This design was run with a modified .lib file in place of the original IHP SG13G2 PDK's. Gate delays, capacitances and power were changed (see the excerpt below), so these are not the results of the original IHP SG13G2. The PDK's .lef, .gds and wire RC files are unchanged.

`config.mk`:
```
export PLATFORM = ihp-sg13g2
export DESIGN_NAME = fifo_frame_packer_flat
export DESIGN_NICKNAME = d
export VERILOG_FILES = /design/src/rtl/fifo_frame_packer_if.sv /design/src/rtl/fifo_frame_packer.sv /design/src/flat_wrapper.sv
export SDC_FILE = /design/constraint.sdc
export NUM_CORES = 1
export LEC_CHECK = 0
export ABC_AREA = 0
export BUFFER_PORTS_ARGS = -buffer_cell sg13g2_buf_4
export CORE_ASPECT_RATIO = 1.4
export CORE_MARGIN = 20
export CORE_UTILIZATION = 50
export CTS_CLUSTER_SIZE = 8
export DETAILED_ROUTE_END_ITERATION = 16
export HOLD_SLACK_MARGIN = 0.1
export LIB_FILES = /design/modified/sg13g2_stdcell_typ_1p20V_25C.lib
export PLACE_DENSITY = 0.74
export SKIP_CTS_REPAIR_TIMING = 1
export SLEW_MARGIN = 25
export SYNTH_ARGS = -nofsm -noshare
export SYNTH_HDL_FRONTEND = slang
export SYNTH_SLANG_ARGS = --single-unit
```
`constraint.sdc`:
```
create_clock -name clk -period 6.5 [get_ports clk]
set_input_delay 1.3 -clock clk [delete_from_list [all_inputs] [get_ports clk]]
set_output_delay 1.3 -clock clk [all_outputs]
set_load 0.01 [all_outputs]
```
`src/rtl/fifo_frame_packer_if.sv`:
```
// ============================================================================
// Module      : fifo_frame_packer_if
// Description : FIFO read port and framed valid/ready output stream bundle.
// Revision    : 1.0 - initial release
// ============================================================================
`default_nettype none

interface fifo_frame_packer_if #(
    parameter int DATA_WIDTH = 8
);
    logic                  fifo_empty;
    logic [DATA_WIDTH-1:0] fifo_data;
    logic                  fifo_rd_en;
    logic                  m_valid;
    logic                  m_ready;
    logic [DATA_WIDTH-1:0] m_data;
    logic                  m_last;

    // Packer side: consumes the FIFO, drives the output stream.
    modport master (
        input  fifo_empty,
        input  fifo_data,
        input  m_ready,
        output fifo_rd_en,
        output m_valid,
        output m_data,
        output m_last
    );

    // Environment side: the FIFO plus the downstream transmitter.
    modport slave (
        output fifo_empty,
        output fifo_data,
        output m_ready,
        input  fifo_rd_en,
        input  m_valid,
        input  m_data,
        input  m_last
    );
endinterface

`default_nettype wire

```
`src/rtl/fifo_frame_packer.sv`:
```
// ============================================================================
// Module      : fifo_frame_packer
// Description : Drains FIFO words into HEADER/length/payload/checksum frames.
// Revision    : 1.0 - initial release
// ============================================================================
`default_nettype none

module fifo_frame_packer #(
    parameter int                    DATA_WIDTH = 8,
    parameter int                    FRAME_LEN  = 4,
    parameter logic [DATA_WIDTH-1:0] HEADER     = 'hA5
) (
    input  wire logic              clk,
    input  wire logic              rst,
    fifo_frame_packer_if.master    bus,
    output logic                   busy,
    output logic [15:0]            frame_cnt
);

    localparam logic [2:0] c_IDLE = 3'd0;
    localparam logic [2:0] c_LEN  = 3'd1;
    localparam logic [2:0] c_PAY  = 3'd2;
    localparam logic [2:0] c_CSUM = 3'd3;
    localparam logic [2:0] c_DONE = 3'd4;

    localparam logic [DATA_WIDTH-1:0] c_FRAME_LEN_W = DATA_WIDTH'(FRAME_LEN);

    logic [2:0]            r_state;
    logic                  r_m_valid;
    logic [DATA_WIDTH-1:0] r_m_data;
    logic                  r_m_last;
    logic [DATA_WIDTH-1:0] r_csum;
    logic [DATA_WIDTH-1:0] r_words_read;
    logic [DATA_WIDTH-1:0] r_words_captured;
    logic                  r_rd_inflight;
    logic [15:0]           r_frame_cnt;

    logic                  w_out_free;
    logic                  w_handshake;
    logic                  w_rd_en;

    assign w_out_free  = !r_m_valid || bus.m_ready;
    assign w_handshake = r_m_valid && bus.m_ready;

    // A read is only issued when the output register is guaranteed free on
    // the capture cycle, so captured data never has to wait or be dropped.
    assign w_rd_en = (r_state == c_PAY) && !bus.fifo_empty && !r_rd_inflight
                     && w_out_free && (r_words_read < c_FRAME_LEN_W);

    assign bus.fifo_rd_en = w_rd_en;
    assign bus.m_valid    = r_m_valid;
    assign bus.m_data     = r_m_data;
    assign bus.m_last     = r_m_last;
    assign frame_cnt      = r_frame_cnt;
    assign busy           = (r_state != c_IDLE) || r_m_valid;

    always_ff @(posedge clk or posedge rst) begin
        if (rst) begin
            r_state          <= c_IDLE;
            r_m_valid        <= 1'b0;
            r_m_data         <= '0;
            r_m_last         <= 1'b0;
            r_csum           <= '0;
            r_words_read     <= '0;
            r_words_captured <= '0;
            r_rd_inflight    <= 1'b0;
            r_frame_cnt      <= '0;
        end else begin
            r_rd_inflight <= w_rd_en;
            if (w_rd_en) begin
                r_words_read <= r_words_read + 1'b1;
            end

            // Later assignments in this block override the handshake clear,
            // which keeps m_valid high when a new beat loads in the same cycle.
            if (w_handshake) begin
                r_m_valid <= 1'b0;
                r_m_last  <= 1'b0;
            end

            if (r_rd_inflight) begin
                r_m_data         <= bus.fifo_data;
                r_m_valid        <= 1'b1;
                r_m_last         <= 1'b0;
                r_csum           <= r_csum + bus.fifo_data;
                r_words_captured <= r_words_captured + 1'b1;
            end

            case (r_state)
                c_IDLE: begin
                    if (!bus.fifo_empty && w_out_free) begin
                        r_m_data  <= HEADER;
                        r_m_valid <= 1'b1;
                        r_state   <= c_LEN;
                    end
                end
                c_LEN: begin
                    if (w_out_free) begin
                        r_m_data         <= c_FRAME_LEN_W;
                        r_m_valid        <= 1'b1;
                        r_csum           <= '0;
                        r_words_read     <= '0;
                        r_words_captured <= '0;
                        r_state          <= c_PAY;
                    end
                end
                c_PAY: begin
                    if (r_words_captured == c_FRAME_LEN_W) begin
                        r_state <= c_CSUM;
                    end
                end
                c_CSUM: begin
                    if (w_out_free) begin
                        r_m_data  <= r_csum;
                        r_m_valid <= 1'b1;
                        r_m_last  <= 1'b1;
                        r_state   <= c_DONE;
                    end
                end
                c_DONE: begin
                    if (w_handshake && r_m_last) begin
                        r_frame_cnt <= r_frame_cnt + 16'd1;
                        r_state     <= c_IDLE;
                    end
                end
                default: begin
                    r_state <= c_IDLE;
                end
            endcase
        end
    end

endmodule

`default_nettype wire

```
`src/flat_wrapper.sv`:
```
// flat-port wrapper written by rule: the top's interface ports become plain ports
module fifo_frame_packer_flat 
#(
    parameter int                    DATA_WIDTH = 8,
    parameter int                    FRAME_LEN  = 4,
    parameter logic [DATA_WIDTH-1:0] HEADER     = 'hA5
)
  (clk, rst, busy, frame_cnt, bus_fifo_empty, bus_fifo_data, bus_m_ready, bus_fifo_rd_en, bus_m_valid, bus_m_data, bus_m_last);
  fifo_frame_packer_if #(.DATA_WIDTH(DATA_WIDTH)) bus_i ();
  input  wire logic clk;
  input  wire logic rst;
  output logic busy;
  output logic [15:0] frame_cnt;
  input wire logic [$bits(bus_i.fifo_empty)-1:0] bus_fifo_empty;
  input wire logic [$bits(bus_i.fifo_data)-1:0] bus_fifo_data;
  input wire logic [$bits(bus_i.m_ready)-1:0] bus_m_ready;
  output wire logic [$bits(bus_i.fifo_rd_en)-1:0] bus_fifo_rd_en;
  output wire logic [$bits(bus_i.m_valid)-1:0] bus_m_valid;
  output wire logic [$bits(bus_i.m_data)-1:0] bus_m_data;
  output wire logic [$bits(bus_i.m_last)-1:0] bus_m_last;
  assign bus_i.fifo_empty = bus_fifo_empty;
  assign bus_i.fifo_data = bus_fifo_data;
  assign bus_i.m_ready = bus_m_ready;
  assign bus_fifo_rd_en = bus_i.fifo_rd_en;
  assign bus_m_valid = bus_i.m_valid;
  assign bus_m_data = bus_i.m_data;
  assign bus_m_last = bus_i.m_last;
  fifo_frame_packer #(.DATA_WIDTH(DATA_WIDTH), .FRAME_LEN(FRAME_LEN), .HEADER(HEADER)) u_core (.clk(clk), .rst(rst), .bus(bus_i), .busy(busy), .frame_cnt(frame_cnt));
endmodule
```
`ihp-sg13g2_excerpts/config.mk`:
```
# Excerpt of ihp-sg13g2/config.mk
# The design's config.mk overrides what is set with ?=.
export DONT_USE_CELLS += \
sg13g2_lgcp_1 \
sg13g2_sighold \
sg13g2_slgcp_1 \
sg13g2_dfrbp_2
export IO_PLACER_V ?= Metal2
export IO_PLACER_H ?= Metal3
export CORE_MARGIN ?= 17.5
export PLACE_DENSITY ?= 0.65
export MIN_ROUTING_LAYER    ?= Metal2
export MAX_ROUTING_LAYER    ?= Metal5
```
`ihp-sg13g2_excerpts/tech.lef`:
```
# Excerpt of ihp-sg13g2/lef/sg13g2_tech.lef
LAYER Metal1
  TYPE ROUTING ;
  DIRECTION HORIZONTAL ;
  PITCH 0.42 ;
  WIDTH 0.16 ;
END Metal1
LAYER Metal2
  TYPE ROUTING ;
  DIRECTION VERTICAL ;
  PITCH 0.48 ;
  WIDTH 0.20 ;
END Metal2
LAYER Metal3
  TYPE ROUTING ;
  DIRECTION HORIZONTAL ;
  PITCH 0.42 ;
  WIDTH 0.20 ;
END Metal3
LAYER Metal4
  TYPE ROUTING ;
  DIRECTION VERTICAL ;
  PITCH 0.48 ;
  WIDTH 0.20 ;
END Metal4
LAYER Metal5
  TYPE ROUTING ;
  DIRECTION HORIZONTAL ;
  PITCH 0.42 ;
  WIDTH 0.20 ;
END Metal5
# Excerpt of ihp-sg13g2/lef/sg13g2_stdcell.lef
SITE CoreSite
  CLASS CORE ;
  SIZE 0.48 BY 3.78 ;
END CoreSite
```
`ihp-sg13g2_excerpts/setRC.tcl`:
```
# Excerpt of ihp-sg13g2/setRC.tcl
# Resistance in kohm and capacitance in pF, per um of wire. Final timing uses extracted values instead.
set_layer_rc -layer Metal2 -resistance 2.53519E-03 -capacitance 1.69121E-04
set_layer_rc -layer Metal3 -resistance 1.54329E-03 -capacitance 1.82832E-04
set_layer_rc -layer Metal4 -resistance 6.31424E-04 -capacitance 1.66454E-04
set_layer_rc -layer Metal5 -resistance 6.84051E-04 -capacitance 8.57431E-05
set_wire_rc -signal -resistance 2.07259E-03 -capacitance 1.73072E-04
set_wire_rc -clock -resistance 2.48603E-03 -capacitance 1.44812E-04
```
`ihp-sg13g2_excerpts/modified/cells.lib`:
```
/* modified .lib (not the original values) */
/* An excerpt, not the whole library; the values are the modified ones that the flow read. Cells:
   for some kinds of gate, the type with the most instances after synthesis of run 1. It also covers
   part of the worst setup path after layout of run 1. Some of that path's arcs have their delay
   table, with only the index points near the path's slews and loads. The other tables are samples,
   cut to their first index points. Everything else is left out. */
/* /design/modified/sg13g2_stdcell_typ_1p20V_25C.lib (modified) */
library (sg13g2_stdcell_typ_1p20V_25C) {
  delay_model : table_lookup;
  capacitive_load_unit (1,pf);
  leakage_power_unit : "1pW";
  time_unit : "1ns";
  voltage_unit : "1V";
  input_threshold_pct_fall : 50;
  input_threshold_pct_rise : 50;
  nom_voltage : 1.2;
  output_threshold_pct_fall : 50;
  output_threshold_pct_rise : 50;
  slew_lower_threshold_pct_fall : 20;
  slew_lower_threshold_pct_rise : 20;
  slew_upper_threshold_pct_fall : 80;
  slew_upper_threshold_pct_rise : 80;
  power_lut_template (POWER_7x7ds1) {
    variable_1 : input_transition_time;
    variable_2 : total_output_net_capacitance;
  }
  lu_table_template (TIMING_DELAY_7x7ds1) {
    variable_1 : input_net_transition;
    variable_2 : total_output_net_capacitance;
  }
  power_lut_template (passive_POWER_7x1ds1) {
    variable_1 : input_transition_time;
  }
  cell (sg13g2_a21oi_1) {
    area : 9.072;
    cell_leakage_power : 269.021;
    pin (Y) {
      direction : "output";
      function : "!((A1*A2)+B1)";
      max_capacitance : 0.3;
      timing () {
        related_pin : "A1";
        timing_sense : negative_unate;
        timing_type : combinational;
        cell_rise (TIMING_DELAY_7x7ds1) {
          index_1 ("0.0186, 0.0966, 0.174");
          index_2 ("0.001, 0.0234, 0.039");
          values ( \
            "0.0586378, 0.223379, 0.33592", \
            "0.0908097, 0.263952, 0.377024", \
            "0.108421, 0.298065, 0.412575" \
          );
        }
      }
    }
    pin (A1) {
      direction : "input";
      capacitance : 0.00265225;
    }
    pin (A2) {
      direction : "input";
      capacitance : 0.00268355;
    }
    pin (B1) {
      direction : "input";
      capacitance : 0.0025329;
    }
  }
  cell (sg13g2_and2_1) {
    area : 9.072;
    cell_leakage_power : 210.543;
    pin (X) {
      direction : "output";
      function : "(A*B)";
      max_capacitance : 0.3;
      timing () {
        related_pin : "A";
        timing_sense : positive_unate;
        timing_type : combinational;
        cell_rise (TIMING_DELAY_7x7ds1) {
          index_1 ("0.0186, 0.0966, 0.174");
          index_2 ("0.001, 0.0234");
          values ( \
            "0.0928165, 0.189115", \
            "0.137882, 0.235543", \
            "0.167455, 0.266273" \
          );
        }
      }
    }
    pin (A) {
      direction : "input";
      capacitance : 0.0020849;
    }
    pin (B) {
      direction : "input";
      capacitance : 0.00207962;
    }
  }
  cell (sg13g2_buf_1) {
    area : 7.2576;
    cell_leakage_power : 189.745;
    pin (X) {
      direction : "output";
      function : "A";
      max_capacitance : 0.3;
    }
    pin (A) {
      direction : "input";
      capacitance : 0.00190125;
    }
  }
  cell (sg13g2_buf_4) {
    area : 14.5152;
    pin (X) {
      direction : "output";
      function : "A";
      max_capacitance : 1.2;
      timing () {
        related_pin : "A";
        timing_sense : positive_unate;
        timing_type : combinational;
        cell_rise (TIMING_DELAY_7x7ds1) {
          index_1 ("0.0186, 0.0966, 0.174");
          index_2 ("0.001, 0.0936");
          values ( \
            "0.0907043, 0.187484", \
            "0.144079, 0.242373", \
            "0.181848, 0.283308" \
          );
        }
      }
    }
    pin (A) {
      direction : "input";
      capacitance : 0.00310981;
    }
  }
  cell (sg13g2_dfrbpq_1) {
    area : 48.9888;
    cell_leakage_power : 842.351;
    pin (Q) {
      direction : "output";
      function : "IQ";
      max_capacitance : 0.3;
      timing () {
        related_pin : "CLK";
        timing_sense : non_unate;
        timing_type : rising_edge;
        cell_rise (TIMING_DELAY_7x7ds1) {
          index_1 ("0.0186, 0.0966, 0.174");
          index_2 ("0.001, 0.0234, 0.039");
          values ( \
            "0.151623, 0.214909, 0.256926", \
            "0.188067, 0.251911, 0.29404", \
            "0.212965, 0.276693, 0.318811" \
          );
        }
      }
    }
    pin (CLK) {
      direction : "input";
      capacitance : 0.00221574;
      internal_power () {
        rise_power (passive_POWER_7x1ds1) {
          index_1 ("0.0186, 0.0966, 0.174");
          values ( \
            "0.0142504, 0.013752, 0.0137861" \
          );
        }
      }
    }
    pin (D) {
      direction : "input";
      capacitance : 0.0011357;
    }
    pin (RESET_B) {
      direction : "input";
      capacitance : 0.00406933;
    }
    ff (IQ,IQN) {
      clear : "RESET_B'";
      clocked_on : "CLK";
      next_state : "D";
    }
  }
  cell (sg13g2_inv_1) {
    area : 5.4432;
    cell_leakage_power : 109.626;
    pin (Y) {
      direction : "output";
      function : "!(A)";
      max_capacitance : 0.3;
      timing () {
        related_pin : "A";
        timing_sense : negative_unate;
        timing_type : combinational;
        cell_rise (TIMING_DELAY_7x7ds1) {
          index_1 ("0.0186, 0.0966, 0.174");
          index_2 ("0.001, 0.0234");
          values ( \
            "0.0226212, 0.0933866", \
            "0.0438167, 0.140117", \
            "0.0544052, 0.177133" \
          );
        }
      }
    }
    pin (A) {
      direction : "input";
      capacitance : 0.00326889;
    }
  }
  cell (sg13g2_mux2_1) {
    area : 18.144;
    cell_leakage_power : 320.241;
    pin (X) {
      direction : "output";
      function : "(!S*A0)+(S*A1)";
      max_capacitance : 0.3;
      timing () {
        related_pin : "A0";
        timing_sense : positive_unate;
        timing_type : combinational;
        cell_rise (TIMING_DELAY_7x7ds1) {
          index_1 ("0.0186, 0.0966, 0.174");
          index_2 ("0.001, 0.0234, 0.039");
          values ( \
            "0.0754296, 0.142855, 0.185236", \
            "0.109336, 0.177079, 0.219553", \
            "0.13241, 0.201005, 0.243615" \
          );
        }
      }
    }
    pin (A0) {
      direction : "input";
      capacitance : 0.00239127;
    }
    pin (A1) {
      direction : "input";
      capacitance : 0.00248076;
    }
    pin (S) {
      direction : "input";
      capacitance : 0.00434327;
    }
  }
  cell (sg13g2_nand2_1) {
    area : 7.2576;
    cell_leakage_power : 142.18;
    pin (Y) {
      direction : "output";
      function : "!(A*B)";
      max_capacitance : 0.3;
    }
    pin (A) {
      direction : "input";
      capacitance : 0.00337654;
    }
    pin (B) {
      direction : "input";
      capacitance : 0.0034844;
    }
  }
  cell (sg13g2_nand2b_1) {
    area : 9.072;
    pin (Y) {
      direction : "output";
      function : "!(!A_N*B)";
      max_capacitance : 0.3;
      timing () {
        related_pin : "B";
        timing_sense : negative_unate;
        timing_type : combinational;
        cell_fall (TIMING_DELAY_7x7ds1) {
          index_1 ("0.0966, 0.174");
          index_2 ("0.001, 0.0234");
          values ( \
            "0.0691211, 0.189802", \
            "0.0852313, 0.224679" \
          );
        }
      }
    }
    pin (A_N) {
      direction : "input";
      capacitance : 0.00262335;
    }
    pin (B) {
      direction : "input";
      capacitance : 0.00353968;
    }
  }
  cell (sg13g2_nor2_1) {
    area : 7.2576;
    cell_leakage_power : 145.945;
    pin (Y) {
      direction : "output";
      function : "!(A+B)";
      max_capacitance : 0.3;
      timing () {
        related_pin : "B";
        timing_sense : negative_unate;
        timing_type : combinational;
        cell_rise (TIMING_DELAY_7x7ds1) {
          index_1 ("0.0186, 0.0966");
          index_2 ("0.001, 0.0234");
          values ( \
            "0.0457224, 0.21657", \
            "0.0752306, 0.262113" \
          );
        }
      }
      internal_power () {
        related_pin : "B";
        rise_power (POWER_7x7ds1) {
          index_1 ("0.0186, 0.0966, 0.174");
          index_2 ("0.001, 0.0234, 0.039");
          values ( \
            "0.00249055, 0.00295639, 0.00295918", \
            "0.00239755, 0.00267397, 0.00271358", \
            "0.00256935, 0.00264931, 0.00267054" \
          );
        }
      }
    }
    pin (A) {
      direction : "input";
      capacitance : 0.00340556;
    }
    pin (B) {
      direction : "input";
      capacitance : 0.00326935;
    }
  }
  cell (sg13g2_nor2b_1) {
    area : 9.072;
    pin (Y) {
      direction : "output";
      function : "!(A+!B_N)";
      max_capacitance : 0.3;
      timing () {
        related_pin : "A";
        timing_sense : negative_unate;
        timing_type : combinational;
        cell_fall (TIMING_DELAY_7x7ds1) {
          index_1 ("0.0186, 0.0966");
          index_2 ("0.001, 0.0234, 0.039");
          values ( \
            "0.0282057, 0.0950891, 0.139592", \
            "0.0555722, 0.154527, 0.202895" \
          );
        }
      }
    }
    pin (A) {
      direction : "input";
      capacitance : 0.0032743;
    }
    pin (B_N) {
      direction : "input";
      capacitance : 0.00253784;
    }
  }
  cell (sg13g2_nor3_1) {
    area : 9.072;
    pin (Y) {
      direction : "output";
      function : "!(A+B+C)";
      max_capacitance : 0.3;
      timing () {
        related_pin : "A";
        timing_sense : negative_unate;
        timing_type : combinational;
        cell_rise (TIMING_DELAY_7x7ds1) {
          index_1 ("0.0186, 0.0966, 0.174, 0.3294");
          index_2 ("0.001, 0.0234");
          values ( \
            "0.0990289, 0.355527", \
            "0.132019, 0.390849", \
            "0.152054, 0.418841", \
            "0.178831, 0.469586" \
          );
        }
      }
    }
    pin (A) {
      direction : "input";
      capacitance : 0.0033723;
    }
    pin (B) {
      direction : "input";
      capacitance : 0.00338493;
    }
    pin (C) {
      direction : "input";
      capacitance : 0.00324661;
    }
  }
  cell (sg13g2_o21ai_1) {
    area : 9.072;
    cell_leakage_power : 340.662;
    pin (Y) {
      direction : "output";
      function : "!((A1+A2)*B1)";
      max_capacitance : 0.3;
      timing () {
        related_pin : "A1";
        timing_sense : negative_unate;
        timing_type : combinational;
        cell_rise (TIMING_DELAY_7x7ds1) {
          index_1 ("0.0186, 0.0966");
          index_2 ("0.001, 0.0234");
          values ( \
            "0.102936, 0.344386", \
            "0.146836, 0.394289" \
          );
        }
      }
    }
    pin (A1) {
      direction : "input";
      capacitance : 0.00310183;
    }
    pin (A2) {
      direction : "input";
      capacitance : 0.00307335;
    }
    pin (B1) {
      direction : "input";
      capacitance : 0.00295286;
    }
  }
  cell (sg13g2_or2_1) {
    area : 9.072;
    cell_leakage_power : 292.982;
    pin (X) {
      direction : "output";
      function : "(A+B)";
      max_capacitance : 0.3;
      timing () {
        related_pin : "A";
        timing_sense : positive_unate;
        timing_type : combinational;
        cell_rise (TIMING_DELAY_7x7ds1) {
          index_1 ("0.0186, 0.0966, 0.174");
          index_2 ("0.001, 0.0234");
          values ( \
            "0.0851137, 0.184735", \
            "0.141231, 0.241642", \
            "0.17742, 0.279145" \
          );
        }
      }
    }
    pin (A) {
      direction : "input";
      capacitance : 0.00244406;
    }
    pin (B) {
      direction : "input";
      capacitance : 0.00227415;
    }
  }
  cell (sg13g2_xnor2_1) {
    area : 14.5152;
    cell_leakage_power : 473.284;
    pin (Y) {
      direction : "output";
      function : "!(A^B)";
      max_capacitance : 0.3;
      timing () {
        related_pin : "A";
        timing_sense : non_unate;
        timing_type : combinational;
        cell_rise (TIMING_DELAY_7x7ds1) {
          index_1 ("0.0186, 0.0966, 0.174");
          index_2 ("0.001, 0.0234, 0.039");
          values ( \
            "0.0636434, 0.218106, 0.323326", \
            "0.0958672, 0.255742, 0.361388", \
            "0.115885, 0.288249, 0.394808" \
          );
        }
      }
      internal_power () {
        related_pin : "B";
        rise_power (POWER_7x7ds1) {
          index_1 ("0.0186, 0.0966, 0.174");
          index_2 ("0.001, 0.0234, 0.039");
          values ( \
            "0.0102615, 0.0102189, 0.00998606", \
            "0.00982654, 0.0100299, 0.00998048", \
            "0.00983373, 0.0100479, 0.00997695" \
          );
        }
      }
    }
    pin (A) {
      direction : "input";
      capacitance : 0.00573423;
    }
    pin (B) {
      direction : "input";
      capacitance : 0.00519008;
    }
  }
}
```
Results with the modified .lib:
## Use of the excerpt's cells after synthesis of run 1

Cells by type:

| cell type | count | total area (µm²) |
|---|---|---|
| dfrbpq_1 | 54 | 2645.4 |
| nor2_1 | 33 | 239.5 |
| xnor2_1 | 26 | 377.4 |
| nand2_1 | 24 | 174.2 |
| inv_1 | 17 | 92.5 |
| o21ai_1 | 14 | 127.0 |
| buf_1 | 13 | 94.3 |
| and2_1 | 12 | 108.9 |
| a21oi_1 | 10 | 90.7 |
| nand2b_1 | 9 | 81.6 |
| mux2_1 | 5 | 90.7 |
| or2_1 | 5 | 45.4 |
| nor3_1 | 4 | 36.3 |
| nor2b_1 | 2 | 18.1 |
| types not in the excerpt (17) | 62 | 761.7 |
| total | 290 | 4983.9 |

## Worst setup path after layout of run 1, arc by arc

Extracted parasitics: loads include the wires, and delays are computed at the effective capacitance, not at the whole load.

| start of the path | value |
|---|---|
| kind | input to output |
| arrival at the input port | 1.3000 ns |

Arcs:

| cell type | pins | edge in and out | wire delay to the input (ns) | input transition (ns) | load capacitance (pF) | cell delay (ns) |
|---|---|---|---|---|---|---|
| buf_4 | A -> X | rise -> rise | 0.0001 | 0.0001 | 0.0185 | 0.0962 |
| nor2b_1 | A -> Y | rise -> fall | 0.0003 | 0.0435 | 0.0199 | 0.1018 |
| nor2_1 | B -> Y | fall -> rise | 0.0002 | 0.0946 | 0.0126 | 0.1712 |
| nand2b_1 | B -> Y | rise -> fall | 0.0001 | 0.1637 | 0.0152 | 0.1695 |
| nor3_1 | A -> Y | fall -> rise | 0.0004 | 0.1286 | 0.0071 | 0.2121 |
| buf_4 | A -> X | rise -> rise | 0.0001 | 0.1701 | 0.0127 | 0.1927 |

| at the end point | value |
|---|---|
| arrival | 2.2448 ns |
| data required time | 5.2000 ns |
| setup slack | 2.9552 ns |

Results with the modified .lib:
==> results of run 1 <==
## cells by family (layout without fill, tap and decap cells)
| group | after synthesis | after routing |
|---|---|---|
| buf+inv | 31 | 84 |
| simple gates | 125 | 125 |
| flops | 54 | 54 |
| compound gates | 38 | 38 |
| mux | 5 | 5 |
| xor+xnor | 37 | 37 |
## metrics by stage
step	hold WS, ps	instance area, um2	instances
floorplan	269.1	4984	290
global placement	275.8	5556	332
detailed placement	285.1	5556	332
CTS	300.7	5704	343
global route	309.4	5704	343
finish	297.3	5704	343
## worst register-to-register path, delay by kind of cell (launching register included)
family,cells,stage delay [ps]
xor+xnor,1,150
simple gates,6,1700
flops,1,270
## synthesized netlist by cell type, types with 2 or more instances
| master | instances | area [um2] |
|---|---|---|
| mux2_1 | 5 | 90.72 |
| xor2_1 | 11 | 159.7 |
| a21oi_1 | 10 | 90.72 |
| a221oi_1 | 3 | 43.55 |
| a22oi_1 | 8 | 86.79 |
| or3_1 | 2 | 25.40 |
| xnor2_1 | 26 | 377.4 |
| nand3b_1 | 3 | 38.10 |
| a21o_1 | 3 | 38.10 |
| o21ai_1 | 14 | 127.0 |
| or4_1 | 2 | 29.03 |
| nor2b_1 | 2 | 18.14 |
| or2_1 | 5 | 45.36 |
| inv_1 | 17 | 92.53 |
| nand4_1 | 7 | 76.20 |
| nand2_1 | 24 | 174.2 |
| nand2b_1 | 9 | 81.65 |
| and2_1 | 12 | 108.9 |
| nor3_1 | 4 | 36.29 |
| buf_1 | 13 | 94.35 |
| dfrbpq_1 | 54 | 2645 |
| nor2_1 | 33 | 239.5 |
| nor4_1 | 3 | 32.66 |
| nand3_1 | 13 | 117.9 |
## cell type report
cell class | instances | area, um2 | area share [%]
sequential | 54 | 2645 | 46.37
inverter | 17 | 92.53 | 1.622
clock buffer | 11 | 148.8 | 2.608
timing repair buffer | 56 | 689.5 | 12.09
multi-input combinational | 205 | 2128 | 37.31
## sequential cells by signal, summed over array words and instances (netlist names)
name and flops:
u_core.bus.m_last 1, u_core.r_rd_inflight 1, u_core.r_words_read 8, u_core.r_state 3, u_core.frame_cnt 16, u_core.bus.m_valid 1, u_core.bus.m_data 8, u_core.r_words_captured 8
u_core.r_csum 8
## path summary, 6_finish.rpt
kind	startpoint	to	slack (ps)	cells after the start
worst max-delay path	bus_m_ready	bus_fifo_rd_en	2960	6
worst min-delay path	u_core.r_words_read[3]	u_core.r_words_read[3]	300	1
worst max register to register	u_core.r_state[2]	u_core.frame_cnt[15]	4270	7
worst min register to register	u_core.r_words_read[3]	u_core.r_words_read[3]	300	1
max in group asynchronous	rst	u_core.frame_cnt[5]	4340	5
min in group asynchronous	rst	u_core.r_words_captured[6]	1290	2
## power by group through the flow
stage               sequential [mW]  combinational, mW  clock [mW]
finish                        0.759              0.281       0.125
global route                  0.766              0.309       0.142
CTS                           0.760              0.284       0.128
detailed placement            0.770              0.283           0
global placement              0.768              0.276           0
floorplan                     0.757              0.201           0
## layer usage
metal   part of all wire, %  global-route usage [%]  routed length, um
Metal3                   43                   9.327               3581
Metal2                   55                   16.12               4525
Metal5                    0                       0                  0
Metal4                  1.6                  0.1236                129
==> metrics.cfg, run 1 <==
[placement]
dpl.hpwl_mm = 6.428
io_buffer_count = 39
gp_congestion = 0.5065
pre_cts_slack_ps = 2961

[synthesis]
syn-num-nets = 302
ys_types = 31
synth_compound_area_share_pct = 7.748
syn_area_um2 = 4984
synth_comb_area_leader = simple AND/OR/NAND/NOR gates
yosys_warnings = 1
ys_ff_latch = 54
seq_area_frac_synth_pct = 53.08
synthSimpleGateAreaFrac_pct = 22.35
avgSynthCellArea_um2 = 17.19
synthMuxAreaShare_pct = 1.820
syn_inst = 290
ys.flop_type = dfrbpq_1
synth_xor_area_share_pct = 10.78

[critical_path]
cp_num_buf_inv = 2
cp-end-kind = output pin
crit_top_cell = buf_4
cpLargestDelayFamily = simple AND/OR/NAND/NOR gates
required_ps = 5200
critical_path_class = in -> out
cp_max_fo = 5
critPathSlowestCell = nor3_1
cp.arrival_ps = 2240
start_kind = input port
crit_chain = buf_4, nor2b_1, nor2_1, nand2b_1, nor3_1, buf_4
max_stage_delay_ps = 210

[layout]
area_growth_pct = 14.45
drive_above_1_share_pct = 16.03
num_antenna_cells = 0
fin_util_pct = 59.89
final_cell_mix = dfrbpq_1 (54), buf_4 (48), nor2_1 (33), xnor2_1 (26), nand2_1 (24)
nets = 355
fillers = 509
mostFrequentLayoutCell = dfrbpq_1

[clock_network]
cts.sinks = 54
cts_tree = built
h-tree-depth = 3
clk-insertion-delay-late_ps = 300
clockRootBuffer = buf_4
clockBufferDepth = 2
clk_pin_slew_worst_paths_ps = 50
cts_buffers = 9

[timing]
worst_slew_pin_slew_ps = 347.1
fanout_violations = 0
grt_setup_unrepaired = no
timing.final.ws_setup_ps = 2955
slew_viol_final = 0
fmaxAchievable_ghz = 0.2821
timing.final.crit_share_pct = 54.54
min_period_ps = 3545
fin_worst_skew_ps = 9.935
relSlewSlack_pct = 86.16
tns_ps = 0
finalSetupViolCount = 0
hold_violations = 0

[die]
die_x_um = 124.4
ioPinCount = 40
die_h_um = 158.1
dieArea_um2 = 19670
start_util_pct = 52.32
core_um2 = 9526
fp-row-count = 30
tapCellCount = 0

[pwr]
ir_worst_vdd_mv = 2.625
p_sw_share_pct = 19.85
clockPowerShare_pct = 10.7
power.leakage_nw = 479.4
power.density_nw_per_um2 = 204.2
seqPwrFrac_pct = 65.2
internal_power_mw = 0.9334
p_total_mw = 1.165
pwr-share-comb_pct = 24.1
power_switching_mw = 0.2313

[global_route]
grt_pass1_vias = 2111
grt_usage_pct = 6.141
grt_max_degree = 9
grt_pass1_wl_mm = 13.21
overflow = 0
antenna_found_initial = 0

[run_status]
status = completed

[job]
maxCapViolCount = 0

[drt]
viasPerCell = 6.015
routedWlPerCell_um = 24.01
drtIter0Drc = 121
drt_drc_violations_left = 0
wirelength_mm = 8.236
vias = 2063
drtAntennaViolNets = 0
dr.pass1.iters = 4

[worst_hold_path]
min_path_type = reg -> reg

Power figures use the tool's default switching activity.
==> run 2: changes to the inputs <==
clock period = 3.4 ns   (was 6.5 ns; I/O delays follow)
Results with the modified .lib:
==> run 2 against run 1 <==
Effect of this change:
- routed wire length is 1.4% higher
- sequential power rose by 91%
- register-to-register slack lost 3000 ps
- critical path type is now in -> reg
- first-iteration DRC count rose by 36%
==> metrics.cfg, run 2 (same netlist as run 1, synthesis figures left out) <==
[global_route]
grt_pass1_wl_mm = 13.27
grt_pass1_vias = 2031
grt.busiest_layer = Metal2
grt_max_degree = 9
antenna_found_initial = 0
overflow = 0
grt_use_metal3_pct = 9.094
grt_usage_pct = 6.094
metal4_usage_pct = 0.1483
metal2_usage_pct = 16.19

[critical_path]
start_kind = input port
crit_chain = buf_4, nand4_1, nor4_2, and4_2, nand4_1, nor2_2, nand4_1, xnor2_1
cp_max_fo = 4
cp.arrival_ps = 2510
cp-end-kind = flip-flop
max_stage_delay_ps = 400
critPathSlowestCell = and4_2
required_ps = 3590
critical_path_class = in -> reg
crit_top_cell = nand4_1

[placement]
io_buffer_count = 39
dpl.hpwl_mm = 6.419
dp_cells = 331
gp_congestion = 0.5122
pre_cts_slack_ps = 770.8

[layout]
mostFrequentLayoutCell = dfrbpq_1
fillers = 495
multiInputGateArea_um2 = 2128
area_growth_pct = 14.31
seqCellArea_um2 = 2645
nets = 354
num_antenna_cells = 0
final_cell_mix = dfrbpq_1 (54), buf_4 (48), nor2_1 (33), xnor2_1 (26), nand2_1 (24)
fin_cells = 342
largest_register_ff_count = 16
drive_above_1_share_pct = 16.08

[job]
maxCapViolCount = 0

[timing]
hold_violations = 0
relSlewSlack_pct = 86.78
fanout_violations = 0
timing.final.crit_share_pct = 68.30
tns_ps = 0
min_period_ps = 2322
finalSetupViolCount = 0
worst_slew_pin_slew_ps = 331.4
slew_viol_final = 0
timing.final.ws_setup_ps = 1078
grt_setup_unrepaired = no
fin_worst_skew_ps = 7.601
fmaxAchievable_ghz = 0.4306

[die]
dieArea_um2 = 19670
start_util_pct = 52.32
core_um2 = 9526
die_x_um = 124.4
tapCellCount = 0
ioPinCount = 40
die_h_um = 158.1
fp-row-count = 30

[pwr]
power_switching_mw = 0.4378
power.leakage_nw = 487.7
ir_worst_vdd_mv = 2.908
internal_power_mw = 1.784
power.density_nw_per_um2 = 390.1
clockPowerShare_pct = 10.8
seqPwrFrac_pct = 65.3
pwr-share-comb_pct = 23.9
p_sw_share_pct = 19.70

[drt]
drtIter0Drc = 164
drtAntennaViolNets = 0
routedWlPerCell_um = 24.41
dr.pass1.iters = 4
viasPerCell = 5.988
wirelength_mm = 8.349
vias = 2048
drt_drc_violations_left = 0

[clock_network]
cts.sinks = 54
clockBufferDepth = 2
cts_tree = built
cts_buffers = 9
h-tree-depth = 3
clockRootBuffer = buf_4
clk_pin_slew_worst_paths_ps = 60
clk-insertion-delay-late_ps = 300

[worst_hold_path]
min_path_type = reg -> reg

[run_status]
status = completed

## run 2: stage by stage
stage               utilization [%]  cell area, um2  hold WS (ps)  power [mW]
detailed placement            58.25            5548         283.5       2.005
global placement              58.25            5548         279.9       1.991
floorplan                         -            4984         269.1       1.830
global route                  59.81            5697         311.4       2.316
CTS                           59.81            5697         299.0       2.238
finish                        59.81            5697         292.5       2.222
## run 2: worst max-delay path: cells and delay by family
kind	cells	cell delay, ps
xor gates and xnor gates	1	140
buffers and inverters	1	90
and+or+nand+nor	6	1600
## run 2: path summary, 6_finish.rpt
path / start / endpoint / slack (ps) / cells after the start
setup / recovery: bus_m_ready / u_core.frame_cnt[15] / 1080 / 8
hold / removal: u_core.r_words_read[4] / u_core.r_words_read[4] / 290 / 1
setup reg to reg: u_core.r_state[2] / u_core.frame_cnt[15] / 1230 / 7
hold reg to reg: u_core.r_words_read[4] / u_core.r_words_read[4] / 290 / 1
max in group asynchronous: rst / u_core.r_words_captured[2] / 2010 / 4
min in group asynchronous: rst / u_core.r_csum[0] / 730 / 2
## run 2: per-layer routing
layer,wire length (um),vias up,share of wire (%)
Metal1,-,1110,-
Metal2,4593,900,55
Metal3,3538,38,42
Metal4,218,0,2.6
Metal5,0,-,0
## run 2: power groups by stage
stage               sequential, mW  combinational, mW  clock [mW]
finish                        1.45              0.531       0.240
global placement              1.47              0.519           0
detailed placement            1.47              0.533           0
CTS                           1.45              0.535       0.250
global route                  1.46              0.583       0.268
floorplan                     1.45              0.383           0
## run 2: area by class of cell
cell class              instances  area share (%)
flip-flops and latches         54           46.43
clock buffers                  11           2.611
inverters                      17           1.624
repair buffers                 55           11.97
multi-input cells             205           37.36
==> run 3: changes to the inputs <==
ABC_AREA = 1   (was 0)
PLACE_DENSITY = 0.78   (was 0.74)
clock period = 2.02 ns   (was 3.4 ns; I/O delays follow)
Results with the modified .lib:
==> run 3 against run 2 <==
Effect of this change:
- non-clock buffer count grew 4
- routed wire length shrank 7.1%
- sequential share of layout area grew 0.18 points
- total power grew 73%
- global-route usage shrank 0.22 points
- clock skew shrank 1.4 ps
- final area shrank 0.38%
- critical endpoint is now bus_fifo_rd_en
- die area shrank 1.9%
- highest routed layer unchanged
==> metrics.cfg, run 3 <==
[drt]
routedWlPerCell_um = 21.02
wirelength_mm = 7.755
viasPerCell = 5.659
vias = 2088
wl_metal4_um = 178
drtAntennaViolNets = 0
metal2Wirelength_mm = 4.425
wl_metal3_mm = 3.151
dr.pass1.iters = 4
drtIter0Drc = 98
drt_drc_violations_left = 0

[critical_path]
required_ps = 1620
critPathSlowestCell = dfrbpq_1
cp_max_fo = 7
crit_chain = inv_1, nor2_1, inv_1, nor3_1, nand2_1, inv_1, buf_4
cp.arrival_ps = 1360
critical_path_class = reg -> out
cp-end-kind = output pin
crit_top_cell = inv_1
max_stage_delay_ps = 230
start_kind = flip-flop

[global_route]
overflow = 0
grt_usage_pct = 5.873
antenna_found_initial = 0
grt_pass1_vias = 2115
grt_max_degree = 9
grt_pass1_wl_mm = 12.86

[clock_network]
clockBufferDepth = 2
clk-insertion-delay-late_ps = 290
h-tree-depth = 3
clk_pin_slew_worst_paths_ps = 50
cts.sinks = 54
cts_tree = built
cts_buffers = 9
clockRootBuffer = buf_4

[pwr]
power.leakage_nw = 469.1
power.density_nw_per_um2 = 675.7
ir_worst_vdd_mv = 4.359

[synthesis]
avgSynthCellArea_um2 = 15.95
seq_area_frac_synth_pct = 54.55
syn_area_um2 = 4850
ys_ff_latch = 54
yosysTopAreaCell = dfrbpq_1
ys_types = 27
synth_top_area_share_pct = 54.55
ys.flop_type = dfrbpq_1
yosys_warnings = 1
syn_inst = 304
syn-num-nets = 316
yosys-top-cells-area = dfrbpq_1 (55%), nand2_1 (6.6%), inv_1 (4.8%)
synth_commonest_cells = dfrbpq_1 (54), nand2_1 (44), inv_1 (43)
synth_most_common_cell = dfrbpq_1

[layout]
num_antenna_cells = 0
fin_util_pct = 60.27
largest_register_ff_count = 16
final_cell_mix = dfrbpq_1 (54), buf_4 (48), nand2_1 (44), inv_1 (43), nor2_1 (26)
mostFrequentLayoutCell = dfrbpq_1
area_growth_pct = 17.02
nets = 381
drive_above_1_share_pct = 20.05
final_cell_area_um2 = 5675

[placement]
io_buffer_count = 39
dpl.hpwl_mm = 6.224
gp_congestion = 0.5185
place_area_um2 = 5527

[timing]
hold_violations = 0
fanout_violations = 0
grt_setup_unrepaired = no
timing.final.crit_share_pct = 87.13
tns_ps = 0
finalSetupViolCount = 0
relSlewSlack_pct = 88.85
slew_viol_final = 0
fin_worst_skew_ps = 6.224
min_period_ps = 1760
worst_slew_pin_slew_ps = 279.7
fmaxAchievable_ghz = 0.5682

[die]
fp-row-count = 30
ioPinCount = 40
die_x_um = 123.2
start_util_pct = 51.50
dieArea_um2 = 19290
core_um2 = 9417
die_h_um = 156.5
tapCellCount = 0

[worst_hold_path]
min_path_type = reg -> reg

[job]
maxCapViolCount = 0

[run_status]
status = completed

-- run 3: changes by cell type after synthesis, moves of 7 or more --
cell,change
nand2_1,+20
nor2b_1,+7
and2_1,-12
a22oi_1,-8
inv_1,+26
buf_1,-9
nor2_1,-7
nand2_2,+8
xnor2_1,-13
-- run 3: worst paths after layout --
kind / startpoint / end / slack (ps) / cells after the start
min reg2reg: u_core.r_words_read[5] / u_core.r_words_read[5] / 300 / 1
max in group asynchronous: rst / u_core.frame_cnt[9] / 980 / 4
max reg2reg: u_core.frame_cnt[3] / u_core.frame_cnt[15] / 320 / 10
max: u_core.r_state[1] / bus_fifo_rd_en / 260 / 7
min in group asynchronous: rst / u_core.r_words_read[7] / 450 / 2
min: u_core.r_words_read[5] / u_core.r_words_read[5] / 300 / 1
-- run 3: cell families after synthesis --
kind of cell	Yosys count	share of synthesized area (%)
compound gates	38	7.707
xor+xnor	22	6.584
buf+inv	49	5.761
flops	54	54.55
simple gates	141	25.40
-- run 3: layout make-up --
type                            count  area [um2]
Fill cell                         503        3741
Multi-Input combinational cell    201        1925
Sequential cell                    54        2645
Clock buffer                       11       148.8
Inverter                           44       241.3
Timing Repair Buffer               59       714.9
-- run 3: critical path, delay by kind of cell (launching register included) --
kind	cells	cell delay (ps)
and+or+nand+nor	3	370
DFF	1	230
buffers and inverters	4	470
-- run 3: metal layers --
| metal | vias to the layer above | part of all wire [%] | track usage, % |
|---|---|---|---|
| Metal3 | 41 | 41 | 8.171 |
| Metal4 | 0 | 2.3 | 0 |
| Metal1 | 1139 | - | - |
| Metal2 | 908 | 57 | 16.53 |
| Metal5 | - | 0 | 0 |
-- run 3: stage by stage --
| stage | power, mW | instances | hold slack (ps) | setup slack, ps |
|---|---|---|---|---|
| global placement | 3.448 | 358 | 274.7 | 169.1 |
| global route | 4.013 | 369 | 316.4 | 76.52 |
| finish | 3.835 | 369 | 299.6 | 259.9 |
| detailed placement | 3.475 | 358 | 286.7 | 107.0 |
| CTS | 3.859 | 369 | 302.6 | 218.0 |
| floorplan | 3.126 | 304 | 269.7 | 341.3 |
-- run 3: power breakdown --
group / total, mW / internal (mW) / switching [mW]
clock: 0.401 / 0.211 / 0.190
combinational: 0.983 / 0.492 / 0.491
sequential: 2.45 / 2.33 / 0.122
